**src/rtl/branch_stall_ctrl.sv**
```systemverilog
// Branch stall controller: freezes the PC and squashes IF/ID while a branch
// detected in ID waits for EX to resolve it, then redirects (taken) or
// resumes fetch (not taken). Also keeps sticky protocol error flags and a
// saturating stall-cycle counter.
module branch_stall_ctrl #(
    parameter int unsigned WIDTH_DATA_LENGTH = 32,
    parameter int unsigned MAX_WAIT          = 8,
    parameter int unsigned CNT_WIDTH         = 16
) (
    input  logic                         clk,
    input  logic                         rst,
    input  logic                         Br_Detected,
    input  logic                         Br_Resolved,
    input  logic                         Br_Taken,
    input  logic [WIDTH_DATA_LENGTH-1:0] Br_Target,
    output logic                         PC_Stall,
    output logic                         IF_ID_Bubble,
    output logic                         PC_Sel,
    output logic [WIDTH_DATA_LENGTH-1:0] PC_Target,
    output logic                         Timeout,
    output logic                         Spurious,
    output logic [CNT_WIDTH-1:0]         Stall_Cycles
);

    localparam int unsigned WCW = (MAX_WAIT > 2) ? $clog2(MAX_WAIT) : 1;
    localparam logic [WCW-1:0] WAIT_LAST = WCW'(MAX_WAIT - 1);

    typedef enum logic [1:0] {
        IDLE     = 2'd0,
        WAIT     = 2'd1,
        REDIRECT = 2'd2
    } state_t;

    state_t         state;
    logic [WCW-1:0] wait_cnt;

    // Control FSM; the stall/bubble/select outputs are registered together
    // with the state so they always equal a decode of the current state.
    always_ff @(posedge clk) begin
        if (rst) begin
            state        <= IDLE;
            wait_cnt     <= '0;
            PC_Target    <= '0;
            Timeout      <= 1'b0;
            Spurious     <= 1'b0;
            PC_Stall     <= 1'b0;
            IF_ID_Bubble <= 1'b0;
            PC_Sel       <= 1'b0;
        end else begin
            case (state)
                IDLE: begin
                    if (Br_Resolved) begin
                        Spurious <= 1'b1;
                    end
                    if (Br_Detected) begin
                        state        <= WAIT;
                        wait_cnt     <= '0;
                        PC_Stall     <= 1'b1;
                        IF_ID_Bubble <= 1'b1;
                        PC_Sel       <= 1'b0;
                    end
                end
                WAIT: begin
                    wait_cnt <= wait_cnt + 1'b1;
                    if (Br_Resolved) begin
                        if (Br_Taken) begin
                            state        <= REDIRECT;
                            PC_Target    <= Br_Target;
                            PC_Stall     <= 1'b0;
                            IF_ID_Bubble <= 1'b1;
                            PC_Sel       <= 1'b1;
                        end else begin
                            state        <= IDLE;
                            PC_Stall     <= 1'b0;
                            IF_ID_Bubble <= 1'b0;
                            PC_Sel       <= 1'b0;
                        end
                    end else if (wait_cnt == WAIT_LAST) begin
                        state        <= IDLE;
                        Timeout      <= 1'b1;
                        PC_Stall     <= 1'b0;
                        IF_ID_Bubble <= 1'b0;
                        PC_Sel       <= 1'b0;
                    end
                end
                REDIRECT: begin
                    if (Br_Resolved) begin
                        Spurious <= 1'b1;
                    end
                    state        <= IDLE;
                    PC_Stall     <= 1'b0;
                    IF_ID_Bubble <= 1'b0;
                    PC_Sel       <= 1'b0;
                end
                default: begin
                    state        <= IDLE;
                    PC_Stall     <= 1'b0;
                    IF_ID_Bubble <= 1'b0;
                    PC_Sel       <= 1'b0;
                end
            endcase
        end
    end

    // Saturating count of cycles spent stalled in WAIT.
    always_ff @(posedge clk) begin
        if (rst) begin
            Stall_Cycles <= '0;
        end else if (state == WAIT && Stall_Cycles != '1) begin
            Stall_Cycles <= Stall_Cycles + 1'b1;
        end
    end

endmodule

```
**config.mk**
```make
export PLATFORM = asap7
export DESIGN_NAME = branch_stall_ctrl
export DESIGN_NICKNAME = d
export VERILOG_FILES = /design/src/rtl/branch_stall_ctrl.sv
export SDC_FILE = /design/constraint.sdc
export NUM_CORES = 1
export LEC_CHECK = 0
export BUFFER_PORTS_ARGS = -buffer_cell BUFx3_ASAP7_75t_R
export CORE_MARGIN = 1
export CORE_UTILIZATION = 40
export CORNER = BC
export CTS_BUF_LIST = BUFx16f_ASAP7_75t_R
export CTS_CLUSTER_SIZE = 25
export DETAILED_ROUTE_END_ITERATION = 10
export GPL_TIMING_DRIVEN = 0
export PLACE_DENSITY = 0.64
export SETUP_SLACK_MARGIN = 5.0
export SYNTH_ARGS = -nofsm -noshare
export SYNTH_HDL_FRONTEND = slang
export SYNTH_SLANG_ARGS = --single-unit
```
**constraint.sdc**
```tcl
# times in ps, capacitances in fF
create_clock -name clk -period 404 [get_ports clk]
set_input_delay 20.2 -clock clk [delete_from_list [all_inputs] [get_ports clk]]
set_output_delay 20.2 -clock clk [all_outputs]
set_load 3 [all_outputs]
```
### After elaboration in Yosys (flattened, before gate mapping)

Index checks and enable logic that the tools add are counted.

| storage, ports and cells | value |
|---|---|
| register bits after elaboration | 58 |
| latch bits | 0 |
| memory bits (writable) | 0 |
| bits in read-only memories | 0 |
| output and inout port bits | 53 |
| memories | 0 |

| operators by class | value |
|---|---|
| $add $sub $neg | 2 |
| $mul | 0 |
| div/mod/pow operators | 0 |
| magnitude comparators | 0 |
| equal/unequal tests | 6 |
| shifts and indexed selects | 0 |
| multiplexer cells | 16 |
| bitwise gates (word level) | 1 |
| reduce and logical (&&, ||, !) cells | 9 |

Operators by type and width:

| operator | number |
|---|---|
| 16-bit by 1-bit adder with 16-bit output, second input constant | 1 |
| 16-bit != test, second input constant | 1 |
| 2-bit 2-to-1 mux | 4 |
| 1-bit 2-to-1 mux | 6 |
| 1-bit case mux with 2 select lines | 3 |
| 3-bit case mux with 2 select lines | 1 |
| 2-bit AND reduction | 3 |
| 3-bit AND reduction | 2 |
| 2-bit case mux with 2 select lines | 1 |
| 3-bit by 1-bit adder with 3-bit output, second input constant | 1 |
| 3-bit == test, second input constant | 1 |
| 3-bit 2-to-1 mux | 1 |
| 3-bit != test, second input constant | 1 |
| 2-bit by 1-bit == test with 1-bit output, second input constant | 1 |
| 2-bit == test, second input constant | 1 |
| 2-bit logical NOT | 1 |
| 2-bit != test, second input constant | 1 |
| 2-bit nonzero test | 1 |
| 2-bit OR reduction | 1 |
| 1-bit logical AND | 1 |
| 1-bit inverter | 1 |

### Depth between registers and ports, before layout

| logic depth | value |
|---|---|
| depth in word-level cells | 4 |
| gate-level depth with buffers | 8 |
| gate-level depth less buffers | 5 |

### Worst setup path after synthesis

Ideal clock, no wire load.

| timing | value |
|---|---|
| kind | flip-flop to flip-flop |
| start point | register Stall_Cycles[0] |
| end point | register Stall_Cycles[13] |
| arrival time | 171.6 ps |
| path slack | 217.5 ps |
| cell stages (with the launch flop) | 6 |
| path buffers | 0 |
| period minus slack after synthesis | 186.5 ps |
| cell sequence | DFFHQNx1 OR3x2 OR4x1 OR5x1 XNOR2x1 AND2x4 |

| between the ends | value |
|---|---|
| longest elaborated chain between the ends | 2 |
| elaborated cells between the ends (all ways) | 3 |
| those cells by class | add/sub (1); eq/ne (1); reduce/logical (1) |

Ends and longest elaborated chain:

| what | line | source |
|---|---|---|
| start: declaration | 22 | `output logic [CNT_WIDTH-1:0] Stall_Cycles` |
| start signal: assignment | 110 | `Stall_Cycles <= Stall_Cycles + 1'b1;` |
| branches (longest 2 deep; another with 16-bit by 1-bit adder with 16-bit output) | -- |  |

Several ways; the timed one is not identified.
A chain may end at the register's enable or synchronous reset.

### Worst setup path in the final report

Ends and elaborated chain as after synthesis.

==> results by group <==
GRT
  – First-pass GRT wire length: 1151 um
  – Vias in the first global route: 2492
  – GRT Resource Usage Total: 0.06582
  – Largest net degree at the start of global routing: 18
  – GRT overflow: 0

Synth
  – Seq cells post-synth: 56
  – Async S/R FF share, synth: 0
  – Yosys cell types: 34
  – Synth Area per Inst: 0.1284 um2
  – Yosys warns: 1
  – Synth Cell Area: 35.58 um2
  – Top cells by area, synth: DFFHQNx1, OA211x2, NAND2x1
  – Synth area leader: DFFHQNx1
  – Post-synthesis sequential area ratio: 0.4590
  – Share of the synthesized area in the top cell type: 0.4590
  – Syn_nets: between 300 and 400
  – Top FF cell, synth: DFFHQNx1
  – Synth Instances: ~280

Drt
  – Routed M4 length: 60 um
  – Final WL: 714 um
  – Via-to-Cell Ratio: 5.964
  – WL M2: about 320 um
  – DR pass1 iterations: 3
  – # DRC: 0
  – DR WL M3: 293 um
  – Initial drt markers: 35
  – Via count: 2630
  – Wire length per cell: 1.619 um
  – Final ANT Viol Nets: 0

Die
  – Starting Density: 0.4124
  – Core Area: roughly 86 um2
  – Die height: between 10 and 15 um
  – Io pins: 90
  – Die Width: 11.43 um
  – Die Area: 130.6 um2
  – Core Rows: 34

Pwr
  – Sw Ratio: 0.2157
  – Static leakage: 0.03182 uW
  – Clock share of power: 0.461
  – Combinational share of power: 0.110
  – Internal power: 408.7 uW
  – Power, Total: between 500 and 600 uW
  – Seq pwr share: 0.430
  – Psw: 112.4 uW
  – Peak supply drop: just over 4000 uV
  – Cell Pwr Density: approximately 11000 nW/um2

Status
  – Status: finished, final reports clean

Worst setup path
  – CP max stage cell: DFFHQNx1
  – Element type at the critical path end: register
  – Slowest stage delay, CP: 45 ps
  – WS Path Type: register to register
  – Crit Path Max Fanout: 4
  – CP cell instances: OR3x2 > OR4x1 > OR5x1 > XNOR2x1 > AND2x4
  – Setup crit start kind: register
  – CP Data Required Time: around 430 ps
  – Worst path arrival time: roughly 220 ps
  – Delay-heaviest family, CP: simple AND/OR/NAND/NOR gates
  – CP bufs+invs: 0

Finish
  – Area growth from synthesis to layout: 33.69%
  – Share of post-route cells with drive strength above 1: 0.4584
  – Commonest non-fill, non-tap cell in the layout: BUFx3
  – Most frequent cells in the layout: BUFx3, DFFHQNx1, INVx1
  – Cell area after layout: 47.56 um2
  – N_diodes: 0
  – Number of nets in the layout: 409

Timing
  – Final hold violations: 0
  – Final setup violation count: 0
  – Final Max Tran Viols: 0
  – Final cycle utilization of the critical path: 0.4738
  – Setup TNS: 0 ps
  – Peak Freq: approximately 5200 MHz
  – Slew @ Worst Pin: between 40 and 50 ps
  – Clk_skew: between 2 and 3 ps
  – RSZ-0062 raised after global routing: no
  – Min Tclk post-route: 191.4 ps
  – Normalized max-slew margin: 0.8573

Worst hold path
  – Hold Crit Class: input pin to register

Place
  – RePlAce Congestion: 0.5322
  – IO Port Bufs: 88
  – Post-DP Area: approximately 45 um2
  – HPWL after DPL: 547.5 um

Clock network
  – CTS root buffer: BUFx16f
  – Post-CTS Setup Bufs: 0
  – CTS tree: done
  – TritonCTS buffer count: 5
  – Clk sinks: 56
  – H-tree Lvls: 2
  – Hold-fix buffers, CTS: 0
  – Clk pin slew, worst setup/hold paths: 11 ps
  – CTS max path bufs: 2
  – Clock Latency Late Sink: approximately 33 ps
  – Resize count post-CTS: 0

Job
  – Max-Cap Viols: 0
power by group through the flow:
| stage | Combinational (uW) | Clock [uW] | Sequential (uW) |
|---|---|---|---|
| 5_1_grt | 59.9 | 247 | 224 |
| 2_1_floorplan | 34.7 | 0 | 230 |
| 3_3_place_gp | 57.3 | 0 | 230 |
| 4_1_cts | 57.8 | 242 | 224 |
| 3_5_place_dp | 57.6 | 0 | 230 |
| 6_report | 57.1 | 240 | 224 |
Yosys cell counts (3+ instances only):
| cell type | instances |
|---|---|
| NAND2x1 | 35 |
| AND2x2 | 5 |
| OA21x2 | 9 |
| AND4x1 | 3 |
| INVx1 | 56 |
| AND3x1 | 7 |
| OR3x1 | 13 |
| OR4x1 | 4 |
| XNOR2x2 | 3 |
| NOR2x1 | 7 |
| AOI21x1 | 4 |
| OAI21x1 | 5 |
| OA211x2 | 33 |
| BUFx2 | 10 |
| AO21x1 | 4 |
| DFFHQNx1 | 56 |
path summary, 6_finish.rpt:
check	from	slack [ps]	endpoint	cells after the start
worst max-delay path	Stall_Cycles[0]	213	Stall_Cycles[13]	5
worst min-delay path	rst	5	Stall_Cycles[15]	2
worst max register to register	Stall_Cycles[0]	213	Stall_Cycles[13]	5
worst min register to register	Timeout	37	Timeout	1
routing by layer:
metal / GRT usage / share of wire / vias up
M6: 0 / 0 / 0
M4: 0.02555 / 0.084 / 43
M7: 0 / 0 / -
M5: 0.02612 / 0.049 / 0
M2: 0.1571 / 0.45 / 1349
M1: - / - / 1085
M3: 0.1162 / 0.41 / 153
sequential cells by signal (all words and copies together) (netlist names):
register and cells:
IF_ID_Bubble 1, PC_Stall 1, PC_Target 32, Spurious 1, Stall_Cycles 16, Timeout 1
state 1, wait_cnt 3
through the flow:
stage	cells	worst slack, ps	hold slack [ps]	util
2_1_floorplan	277	217.5	27.17	-
3_3_place_gp	433	208.9	36.34	0.5247
3_5_place_dp	433	211.4	37.15	0.5247
4_1_cts	441	212.2	6.076	0.5514
5_1_grt	441	208.5	4.948	0.5514
6_report	441	212.6	4.810	0.5514
cell type report:
cell class                      instances  area, um2
Timing Repair Buffer                   88      7.698
Buffer                                 15      1.283
Multi-Input combinational cell        147      15.29
Inverter                               59      2.668
Clock buffer                            7      2.245
Tap cell                               68      1.983
Sequential cell                        56      16.33
Fill cell                             506      38.70
Clock inverter                          1    0.05832
cell families (layout without fill, tap and decap cells):
kind of cell              count (synthesis)  after routing  share of synthesized area
AOI/OAI and AO/OA                        58             58                     0.1869
DFF                                      56             56                     0.4590
buffers and inverters                    74            170                     0.1111
xor gates and xnor gates                  5              5                    0.02336
and+or+nand+nor                          84             84                     0.2197
No activity file was read; power rests on OpenSTA's default activity.
